**src/rtl/m_axi_stream_pkg.sv**
```systemverilog
// Shared stream parameters and control-state encoding for the AXI-Stream master/slave pair.
package m_axi_stream_pkg;
  localparam int DWIDTH  = 32;
  localparam int BUFSIZE = 4;
  localparam int LENW    = BUFSIZE + 1;
  localparam int STRBW   = DWIDTH / 8;

  typedef enum logic [1:0] {
    S_IDLE  = 2'd0,
    S_READ  = 2'd1,
    S_DRAIN = 2'd2
  } state_t;
endpackage

```
**src/rtl/m_axi_stream_axis_out_queue.sv**
```systemverilog
// Two-entry output queue feeding the AXI-Stream master; head word is presented combinationally.
module axis_out_queue
  import m_axi_stream_pkg::*;
#(
  parameter int WIDTH = DWIDTH
)
(
  input  logic             clk,
  input  logic             rst,
  input  logic             push,
  input  logic [WIDTH-1:0] push_data,
  input  logic             pop,
  output logic [1:0]       count,
  output logic [WIDTH-1:0] head_data
);

  logic [WIDTH-1:0] mem [2];
  logic             wr_ptr;
  logic             rd_ptr;
  logic             do_push;
  logic             do_pop;

  // A push into a full queue is only legal when the head leaves in the same cycle.
  always_comb begin
    do_pop    = pop && (count != 2'd0);
    do_push   = push && ((count != 2'd2) || do_pop);
    head_data = mem[rd_ptr];
  end

  always_ff @(posedge clk or posedge rst) begin
    if (rst) begin
      mem[0] <= '0;
      mem[1] <= '0;
      wr_ptr <= 1'b0;
      rd_ptr <= 1'b0;
      count  <= 2'd0;
    end else begin
      if (do_push) begin
        mem[wr_ptr] <= push_data;
        wr_ptr      <= ~wr_ptr;
      end
      if (do_pop) begin
        rd_ptr <= ~rd_ptr;
      end
      case ({do_push, do_pop})
        2'b10:   count <= count + 2'd1;
        2'b01:   count <= count - 2'd1;
        default: count <= count;
      endcase
    end
  end

endmodule

```
**src/rtl/m_axi_stream.sv**
```systemverilog
// AXI4-Stream master: pops a burst of len words from a 1-cycle-latency buffer and streams them out.
//   state   | meaning
//   S_IDLE  | waiting for start with a non-zero length
//   S_READ  | issuing buffer reads until len reads have been issued
//   S_DRAIN | all reads issued; emptying the queue until the tlast handshake
module m_axi_stream
  import m_axi_stream_pkg::*;
(
  input  logic              clk,
  input  logic              xrst,
  input  logic              start,
  input  logic [LENW-1:0]   len,
  input  logic              buf_isempty,
  input  logic [DWIDTH-1:0] buf_rdata,
  output logic              buf_re,
  output logic              tvalid,
  output logic [DWIDTH-1:0] tdata,
  output logic [STRBW-1:0]  tstrb,
  output logic              tlast,
  input  logic              tready,
  output logic              busy,
  output logic              done
);

  localparam logic [LENW-1:0] LEN_ONE = LENW'(1);

  state_t          state;
  state_t          state_nxt;
  logic [LENW-1:0] len_q;
  logic [LENW-1:0] issued;
  logic [LENW-1:0] sent;
  logic            rd_inflight;
  logic            done_q;
  logic [1:0]      q_count;
  logic [2:0]      pending;
  logic            hs;
  logic            start_ok;
  logic            last_rd;

  axis_out_queue #(.WIDTH(DWIDTH)) u_queue (
    .clk       (clk),
    .rst       (xrst),
    .push      (rd_inflight),
    .push_data (buf_rdata),
    .pop       (hs),
    .count     (q_count),
    .head_data (tdata)
  );

  // A pop in the same cycle frees a slot, which keeps one beat per cycle with tready high.
  always_comb begin
    tvalid   = (q_count != 2'd0);
    tstrb    = '1;
    hs       = tvalid && tready;
    tlast    = tvalid && (sent == (len_q - LEN_ONE));
    pending  = {1'b0, q_count} + {2'b00, rd_inflight};
    buf_re   = (state == S_READ) && (issued < len_q) && !buf_isempty &&
               (q_count != 2'd2) && (pending < (3'd2 + {2'b00, hs}));
    start_ok = (state == S_IDLE) && !done_q && start && (len != '0);
    last_rd  = buf_re && (issued == (len_q - LEN_ONE));
    busy     = (state != S_IDLE) || done_q;
    done     = done_q;

    state_nxt = state;
    case (state)
      S_IDLE:  if (start_ok)     state_nxt = S_READ;
      S_READ:  if (last_rd)      state_nxt = S_DRAIN;
      S_DRAIN: if (hs && tlast)  state_nxt = S_IDLE;
      default:                   state_nxt = S_IDLE;
    endcase
  end

  always_ff @(posedge clk or posedge xrst) begin
    if (xrst) begin
      state       <= S_IDLE;
      len_q       <= '0;
      issued      <= '0;
      sent        <= '0;
      rd_inflight <= 1'b0;
      done_q      <= 1'b0;
    end else begin
      state       <= state_nxt;
      rd_inflight <= buf_re;
      done_q      <= (state == S_DRAIN) && hs && tlast;
      if (start_ok) begin
        len_q  <= len;
        issued <= '0;
        sent   <= '0;
      end else begin
        if (buf_re) issued <= issued + LEN_ONE;
        if (hs)     sent   <= sent + LEN_ONE;
      end
    end
  end

endmodule
```
**config.mk**
```make
export PLATFORM = ihp-sg13g2
export DESIGN_NAME = m_axi_stream
export DESIGN_NICKNAME = d
export VERILOG_FILES = /design/src/rtl/m_axi_stream_pkg.sv /design/src/rtl/m_axi_stream_axis_out_queue.sv /design/src/rtl/m_axi_stream.sv
export SDC_FILE = /design/constraint.sdc
export NUM_CORES = 1
export LEC_CHECK = 0
export ABC_AREA = 0
export CAP_MARGIN = 20
export CORE_MARGIN = 25
export CORE_UTILIZATION = 40
export DETAILED_ROUTE_END_ITERATION = 10
export DONT_BUFFER_PORTS = 1
export GPL_ROUTABILITY_DRIVEN = 1
export GPL_TIMING_DRIVEN = 0
export HOLD_SLACK_MARGIN = 0.03
export MAX_ROUTING_LAYER = Metal4
export SYNTH_ARGS = -nofsm -noshare
export SYNTH_HDL_FRONTEND = slang
export SYNTH_SLANG_ARGS = --single-unit
```
**constraint.sdc**
```tcl
create_clock -name clk -period 1.8 [get_ports clk]
set_input_delay 0.18 -clock clk [delete_from_list [all_inputs] [get_ports clk]]
set_output_delay 0.18 -clock clk [all_outputs]
set_load 0.02 [all_outputs]
```
==> results.py, run 1 <==
metrics = {
    "routing": {
        "wl_metal3_um": 6570,
        "route.detailed.drc": 0,
        "wl_per_cell_um": 33.3,
        "wl_metal4_um": 106,
        "dr.pass1.iters": 4,
        "first_iter_violations": 100,
        "antenna_left": 0,
        "viasPerCell": 6.25,
        "wl_um": 13900,
        "num_vias": 2608,
        "wl_metal2_um": 7220,
    },
    "synth": {
        "synth_area_um2": 7500,
        "ys_ff_latch": 87,
        "syn_avg_cell_area_um2": 23.2,
        "synth.area.top_cells": "dfrbpq_1, mux2_1, nor2_1",
        "synth_commonest_cells": "mux2_1, dfrbpq_1, nor2_1",
        "yosysWarnings": 1,
        "synth_top_area_share_pct": 56.8,
        "seq_area_frac_synth_pct": 56.8,
        "synth-main-ff-cell": "dfrbpq_1",
        "yosysMostFrequentCell": "mux2_1",
        "synth_cells": 324,
        "ys_types": 34,
        "synth_top_area_cell": "dfrbpq_1",
    },
    "floorplanning": {
        "ios": 83,
        "rows": 35,
        "dieArea_um2": 35000,
        "die_height_um": 187,
        "fp.dieW_um": 187,
        "nWellTaps": 0,
        "core_um2": 18000,
        "start_util_pct": 41.6,
    },
    "sta": {
        "grt_setup_unrepaired": "no",
        "final-setup-viol-count": 0,
        "slew_violations": 0,
        "hold_violations": 0,
        "whs_ns": 0.0737,
        "max_freq_ghz": 0.635,
        "fin_skew_ns": 0.0111,
        "slew-limit-headroom_pct": 84.9,
        "period_minus_slack_ns": 1.57,
        "setup_ws_ns": 0.225,
        "min_period_over_period_pct": 87.5,
        "drv_fanout": 1,
        "worst_slew_pin_slew_ns": 0.379,
        "timing.setup.tns_ns": 0,
    },
    "power": {
        "ir_worst_vdd_mv": 4.63,
        "cellPowerDensity_nw_per_um2": 919,
        "p_leak_nw": 641,
    },
    "critical_path": {
        "cp.arrival_ns": 1.39,
        "crit_path_max_fanout": 8,
        "crit_required_ns": 1.62,
        "setup.worst_path.class": "flop to output pin",
        "crit_path_end_kind": "output pin",
        "critPathLaunchType": "flop",
    },
    "run_status": {
        "violations": "fanout limit",
        "status": "finished, violations left",
    },
    "placed_design": {
        "placed_cell_area_um2": 7710,
        "dp.cells": 352,
        "dp_slack_ns": 0.323,
        "gp_congestion": 0.671,
        "io_buffers": 0,
        "dp.final_hpwl_um": 10700,
    },
    "clock_tree": {
        "cts_tree": "built",
        "cts_buffers": 17,
        "postCtsSetupBuffers": 0,
        "clk_pin_slew_worst_paths_ns": 0.04,
        "clock_sinks": 87,
        "htreeDepth": 4,
        "clock_latency_ns": 0.34,
        "clock_path_buffers": 2,
        "cts_root_buffer": "buf_4",
    },
    "grt": {
        "grt_use_total_pct": 7.78,
        "grt_pass1_vias": 2968,
        "gr-usage-metal3_pct": 9.25,
        "grt.overflow.total": 0,
        "metal4_usage_pct": 0,
        "grt_start_max_net_pins": 17,
        "grt_busiest_layer": "Metal2",
        "antenna_found_initial": 0,
        "grt_pass1_wl_um": 21400,
        "metal2_usage_pct": 13.7,
    },
    "layout": {
        "drive_gt1_share_pct": 8.63,
        "final_cell_area_um2": 8790,
        "antenna-diode-count": 0,
        "areaGrowthSynthToFinish_pct": 17.1,
        "fin_nets": 452,
        "final_cells": 417,
    },
    "hold_path": {
        "hold_class": "input port to flop",
    },
    "run": {
        "maxCapViolations": 0,
    },
}
-- power breakdown --
part / internal (mW) / switching, mW
Combinational: 1.37 / 1.24
Clock: 0.685 / 0.504
Sequential: 3.88 / 0.386
-- per-stage QoR --
| stage | power [mW] | utilization, % |
|---|---|---|
| 2_1_floorplan | 6.32 | - |
| 3_3_place_gp | 6.79 | 41.7 |
| 3_5_place_dp | 6.90 | 42.7 |
| 4_1_cts | 8.18 | 48.7 |
| 5_1_grt | 8.52 | 48.7 |
| 6_report | 8.08 | 48.7 |
-- area by class of cell --
| type | instances | area [µm²] |
|---|---|---|
| fillers | 1000 | 9250 |
| flip-flops and latches | 87 | 4260 |
| multi-input cells | 208 | 2970 |
| repair buffers | 64 | 818 |
| clock buffers | 17 | 392 |
| plain buffers | 16 | 196 |
| inverters | 12 | 67.1 |
| clock inverters | 9 | 49.0 |
| tie cells | 4 | 29.0 |
-- logic make-up (layout without fill, tap and decap cells) --
| kind of cell | Yosys count | after routing | synth area share (%) |
|---|---|---|---|
| simple gates | 71 | 71 | 8.99 |
| buf+inv | 28 | 118 | 3.48 |
| xor+xnor | 13 | 13 | 2.51 |
| compound gates | 19 | 19 | 2.73 |
| mux | 105 | 105 | 25.4 |
| other cells | 1 | 4 | 0.0967 |
| flops | 87 | 87 | 56.8 |
-- routing by layer --
metal   part of all wire (%)  vias up
Metal5                     0        -
Metal1                     -     1377
Metal4                  0.76        0
Metal3                    47       20
Metal2                    52     1211
-- cells in the final DEF (no fill, tap or decap), types with 2 or more instances in the layout --
cell           synthesis  layout
a21o_1                 3       3
a21oi_1                6       6
a221oi_1               3       3
buf_1                  8      33
buf_4                  4       5
buf_8                  3      19
dfrbpq_1              87      87
dlygate4sd3_1          0      39
inv_1                 12      20
mux2_1               105     105
nand2_1                8       8
nand2b_1               5       5
nand3_1                2       2
nor2_1                16      16
nor2_2                 2       2
nor2b_1               11      11
nor3_1                 8       8
nor3_2                 3       3
nor4_1                 6       6
o21ai_1                6       6
tiehi                  1       4
xnor2_1                6       6
xor2_1                 7       7
-- final timing paths --
path / start / endpoint / slack [ns] / cells past startpoint
max reg2reg: u_queue.count[1] / u_queue.mem[7] / 0.34 / 7
max: u_queue.rd_ptr / tdata[19] / 0.23 / 4
min in group asynchronous: xrst / u_queue.mem[45] / 0.16 / 2
min: tready / u_queue.count[1] / 0.07 / 3
max in group asynchronous: xrst / u_queue.mem[26] / 1.08 / 4
min reg2reg: u_queue.mem[43] / u_queue.mem[43] / 0.32 / 1
-- flip-flops by register name (all words and copies together), names as in the netlist --
register	cells
u_queue.wr_ptr	1
rd_inflight	1
sent	5
issued	5
done	1
state	2
u_queue.mem	64
u_queue.rd_ptr	1
len_q	5
u_queue.count	2
-- timing repair --
action                                 CTS  global route
hold buffers                            39             0
endpoints found under the hold margin   71             0
resized for setup                        0             0
-- worst max-delay path: stages (launching register included) --
cell      delay, ns
dfrbpq_1       0.17
buf_1          0.16
buf_1          0.17
buf_1          0.27
mux2_1         0.29
Power figures use the tool's default switching activity.
==> run 2, diff against run 1 <==
- clock period: 1.8 -> 1.7 ns (I/O delays scaled with it)
==> results.py, run 2 (same netlist as run 1, synthesis figures left out) <==
metrics = {
    "grt": {
        "grt_pass1_wl_um": 21400,
        "grt_pass1_vias": 2968,
        "grt.overflow.total": 0,
        "grt_start_max_net_pins": 17,
        "antenna_found_initial": 0,
        "grt_use_total_pct": 7.78,
    },
    "run": {
        "maxCapViolations": 0,
    },
    "routing": {
        "wl_um": 13900,
        "first_iter_violations": 105,
        "viasPerCell": 6.24,
        "wl_per_cell_um": 33.4,
        "antenna_left": 0,
        "num_vias": 2601,
        "route.detailed.drc": 0,
        "dr.pass1.iters": 4,
    },
    "power": {
        "combPwrFrac_pct": 32.5,
        "p_seq_share_pct": 52.8,
        "p_int_mw": 6.29,
        "cellPowerDensity_nw_per_um2": 973,
        "p_leak_nw": 641,
        "p_sw_mw": 2.26,
        "ir_worst_vdd_mv": 4.87,
        "netSwitchingFraction_pct": 26.5,
        "clkPwrFrac_pct": 14.7,
    },
    "hold_path": {
        "hold_class": "input port to flop",
        "holdCritStartpoint": "tready",
        "holdPathStages": 3,
        "whs_endpoint": "u_queue.count[1]",
    },
    "floorplanning": {
        "die_height_um": 187,
        "rows": 35,
        "ios": 83,
        "nWellTaps": 0,
        "dieArea_um2": 35000,
        "start_util_pct": 41.6,
        "core_um2": 18000,
        "fp.dieW_um": 187,
    },
    "clock_tree": {
        "clk_pin_slew_worst_paths_ns": 0.04,
        "cts_root_buffer": "buf_4",
        "clock_latency_ns": 0.34,
        "cts_tree": "built",
        "htreeDepth": 4,
        "clock_sinks": 87,
        "clock_path_buffers": 2,
        "cts_buffers": 17,
    },
    "critical_path": {
        "timing.rr.end": "u_queue.mem[7]",
        "crit_path_cell_trace": "buf_1, buf_1, buf_1, mux2_1",
        "worst_path_most_repeated_cell": "buf_1",
        "rrSetupSlack_ns": 0.24,
        "crit_required_ns": 1.53,
        "slowest_delay_ns": 0.29,
        "cp.arrival_ns": 1.40,
        "cpMaxStageDelayCell": "mux2_1",
        "r2r-start": "u_queue.count[1]",
        "crit_path_max_fanout": 8,
        "reg2regPathDepth": 7,
        "crit_path_end_kind": "output pin",
        "critPathLaunchType": "flop",
        "setup.worst_path.class": "flop to output pin",
        "crit_buf_inv": 3,
        "cp_top_family": "buffers and inverters",
        "startpoint": "u_queue.rd_ptr",
    },
    "layout": {
        "drive_gt1_share_pct": 9.11,
        "post-route-util_pct": 48.8,
        "areaGrowthSynthToFinish_pct": 17.2,
        "antenna-diode-count": 0,
        "fin_nets": 452,
        "layout_common_cells": "mux2_1, dfrbpq_1, dlygate4sd3_1",
        "largest_reg_flops": 64,
        "final_cell_area_um2": 8800,
        "fillCellCount": 997,
        "regMostFlops": "u_queue.mem",
        "layout_commonest_cell": "mux2_1",
    },
    "run_status": {
        "violations": "fanout limit",
        "status": "finished, violations left",
    },
    "sta": {
        "slew_violations": 0,
        "grt_setup_unrepaired": "no",
        "slew-limit-headroom_pct": 87.5,
        "timing.setup.tns_ns": 0,
        "drv_fanout": 1,
        "fin_skew_ns": 0.0111,
        "min_period_over_period_pct": 92.1,
        "final-setup-viol-count": 0,
        "period_minus_slack_ns": 1.57,
        "max_freq_ghz": 0.639,
        "hold_violations": 0,
        "worst_slew_pin_slew_ns": 0.314,
    },
    "placed_design": {
        "placed_cell_area_um2": 7710,
        "gp_congestion": 0.671,
        "dp.final_hpwl_um": 10700,
        "io_buffers": 0,
    },
}
==> run 2: metal layers <==
layer	vias up	routed length (µm)	global-route usage [%]
Metal5	-	0	-
Metal2	1208	7240	13.7
Metal4	0	98	0
Metal3	16	6600	9.25
Metal1	1377	-	-
==> run 2: power by group through the flow <==
stage | Clock (mW) | Combinational [mW] | Sequential (mW)
floorplan | 0 | 2.27 | 4.43
global placement | 0 | 2.66 | 4.53
detailed placement | 0 | 2.76 | 4.55
CTS | 1.30 | 2.84 | 4.53
global route | 1.38 | 3.04 | 4.60
finish | 1.26 | 2.78 | 4.52
==> run 2: area by class of cell <==
class                   instances  area, µm²  area share, %
flip-flops and latches         87       4260           48.5
multi-input cells             208       2980           33.9
repair buffers                 64        820           9.32
clock buffers                  17        392           4.46
plain buffers                  16        196           2.23
inverters                      12       67.1          0.763
clock inverters                 9       49.0          0.557
tie cells                       4       29.0          0.330
==> run 2: worst max path at each step <==
stage / endpoint / slack (ns) / depth (start not counted)
3_3_place_gp: u_queue.mem[20] / 0.25 / 1
4_1_cts: tdata[30] / 0.06 / 4
5_1_grt: tdata[25] / 0.007 / 4
3_5_place_dp: len_q[4] / 0.22 / 7
2_1_floorplan: done / 0.56 / 1
6_report: tdata[19] / 0.13 / 4
==> run 2: what timing repair did <==
item,CTS,global route
setup endpoints to repair,0,9
setup buffers,0,0
hold buffers,39,0
resized for setup,0,2
hold endpoints to repair,71,0
==> run 2: per-stage QoR <==
step                      std cells  power, mW  setup slack, ns  hold WS, ns
after floorplan                 327       6.70            0.564        0.269
after global placement          327       7.19            0.248        0.278
after detailed placement        352       7.31            0.223        0.285
after CTS                       417       8.66           0.0612       0.0498
after global routing            417       9.03          0.00705       0.0369
final                           417       8.56            0.135       0.0637
==> run 2: worst reg2reg max path, stage by stage, from the launching register on <==
cell and delay, ns:
dfrbpq_1 0.26, nand2b_1 0.11, o21ai_1 0.21, inv_1 0.08, nand2_2 0.11, buf_8 0.11
buf_1 0.24, mux2_1 0.22
==> run 3, diff against run 2 <==
- CORE_MARGIN: 25 -> 20
- CTS_CLUSTER_SIZE: default -> 5
- TNS_END_PERCENT: default -> 10
==> results.py, run 3 (same netlist as run 1, synthesis figures left out) <==
metrics = {
    "critical_path": {
        "setup.worst_path.class": "flop to output pin",
        "crit_path_end_kind": "output pin",
        "timing.rr.end": "len_q[1]",
        "crit_required_ns": 1.53,
        "rrSetupSlack_ns": 0.24,
        "slowest_delay_ns": 0.28,
        "cpMaxStageDelayCell": "mux2_1",
        "r2r-start": "done",
        "crit_path_cell_trace": "buf_1, buf_1, buf_1, mux2_1",
        "cp.arrival_ns": 1.38,
        "worst_path_most_repeated_cell": "buf_1",
        "reg2regPathDepth": 7,
        "critPathLaunchType": "flop",
        "crit_path_max_fanout": 8,
    },
    "layout": {
        "largest_reg_flops": 64,
        "drive_gt1_share_pct": 9.11,
        "regMostFlops": "u_queue.mem",
        "layout_commonest_cell": "mux2_1",
        "layout_common_cells": "mux2_1, dfrbpq_1, dlygate4sd3_1",
        "antenna-diode-count": 0,
        "areaGrowthSynthToFinish_pct": 17.2,
        "fillCellCount": 1001,
        "fin_nets": 452,
        "final_cells": 417,
    },
    "placed_design": {
        "dp.final_hpwl_um": 10200,
        "dp_slack_ns": 0.237,
        "dp.cells": 352,
        "io_buffers": 0,
        "gp_congestion": 0.627,
    },
    "sta": {
        "timing.setup.tns_ns": 0,
        "max_freq_ghz": 0.646,
        "fin_skew_ns": 0.00557,
        "whs_ns": 0.0566,
        "min_period_over_period_pct": 91.1,
        "grt_setup_unrepaired": "no",
        "hold_violations": 0,
        "final-setup-viol-count": 0,
        "slew-limit-headroom_pct": 87.2,
        "slew_violations": 0,
        "drv_fanout": 1,
        "worst_slew_pin_slew_ns": 0.322,
        "setup_ws_ns": 0.152,
        "period_minus_slack_ns": 1.55,
    },
    "floorplanning": {
        "dieArea_um2": 31300,
        "fp.dieW_um": 177,
        "nWellTaps": 0,
        "start_util_pct": 41.5,
        "rows": 35,
        "core_um2": 18100,
        "ios": 83,
        "die_height_um": 177,
    },
    "routing": {
        "wl_um": 13400,
        "dr.pass1.iters": 4,
        "route.detailed.drc": 0,
        "wl_metal3_um": 6030,
        "top_layer": "Metal4",
        "first_iter_violations": 67,
        "wl_metal4_um": 58,
        "viasPerCell": 6.17,
        "wl_per_cell_um": 32.1,
        "wl_metal2_um": 7280,
        "antenna_left": 0,
        "num_vias": 2574,
    },
    "grt": {
        "grt_start_max_net_pins": 17,
        "antenna_found_initial": 0,
        "grt.overflow.total": 0,
        "grt_pass1_vias": 2920,
        "grt_use_total_pct": 8.24,
        "grt_pass1_wl_um": 20600,
    },
    "clock_tree": {
        "htreeDepth": 4,
        "clock_latency_ns": 0.33,
        "clock_sinks": 87,
        "clock_path_buffers": 2,
        "cts_buffers": 17,
        "clk_pin_slew_worst_paths_ns": 0.03,
        "cts_tree": "built",
        "postCtsSetupBuffers": 0,
        "cts_root_buffer": "buf_4",
    },
    "power": {
        "p_leak_nw": 643,
        "cellPowerDensity_nw_per_um2": 971,
        "ir_worst_vdd_mv": 9.29,
    },
    "run": {
        "maxCapViolations": 0,
    },
    "run_status": {
        "status": "finished, violations left",
        "violations": "fanout limit",
    },
    "hold_path": {
        "holdPathStages": 3,
        "hold_class": "input port to flop",
        "holdCritStartpoint": "tready",
        "whs_endpoint": "u_queue.count[1]",
    },
}
[run 3: cell counts in the layout (fill, tap and decap cells not counted)]
No cell type changed its count.
[run 3: per-layer routing]
| metal | track usage [%] | vias up |
|---|---|---|
| Metal2 | 14.6 | 1189 |
| Metal4 | 0 | 0 |
| Metal1 | - | 1375 |
| Metal3 | 9.67 | 10 |
| Metal5 | - | - |
[run 3: how the worst max path moves through the flow]
stage / endpoint / start
floorplan: done / xrst
global placement: u_queue.mem[34] / xrst
detailed placement: u_queue.mem[3] / u_queue.count[1]
CTS: tdata[0] / u_queue.rd_ptr
global route: tdata[23] / u_queue.rd_ptr
finish: tdata[16] / u_queue.rd_ptr
[run 3: power breakdown]
part	switching (mW)	internal, mW
Combinational	1.31	1.46
Clock	0.527	0.725
Sequential	0.407	4.11
Total	2.25	6.29
[run 3: worst max-delay path: cells and delay by family (launching register included)]
family | cells | cell delay [ns]
buffers and inverters | 3 | 0.60
muxes | 1 | 0.28
DFF | 1 | 0.17
[run 3: cell type report]
class / count / area (µm²) / share of cell area, %
tie: 4 / 29.0 / 0.330
sequential: 87 / 4260 / 48.5
inverter: 12 / 67.1 / 0.763
clock inverter: 9 / 49.0 / 0.557
clock buffer: 17 / 392 / 4.46
buffer: 16 / 196 / 2.23
multi-input combinational: 208 / 2980 / 33.9
timing repair buffer: 64 / 820 / 9.32
[run 3: timing repair]
item | 4_1_cts | 5_1_grt
endpoints found under the setup margin | 0 | 5
gates resized for setup | 0 | 2
endpoints found under the hold margin | 71 | 0
hold buffers | 39 | 0
[run 3: per-stage QoR]
stage	util (%)	instance area [µm²]	power (mW)
2_1_floorplan	-	7530	6.70
3_3_place_gp	41.6	7530	7.17
3_5_place_dp	42.6	7710	7.29
4_1_cts	48.6	8790	8.63
5_1_grt	48.6	8800	8.99
6_report	48.6	8800	8.54
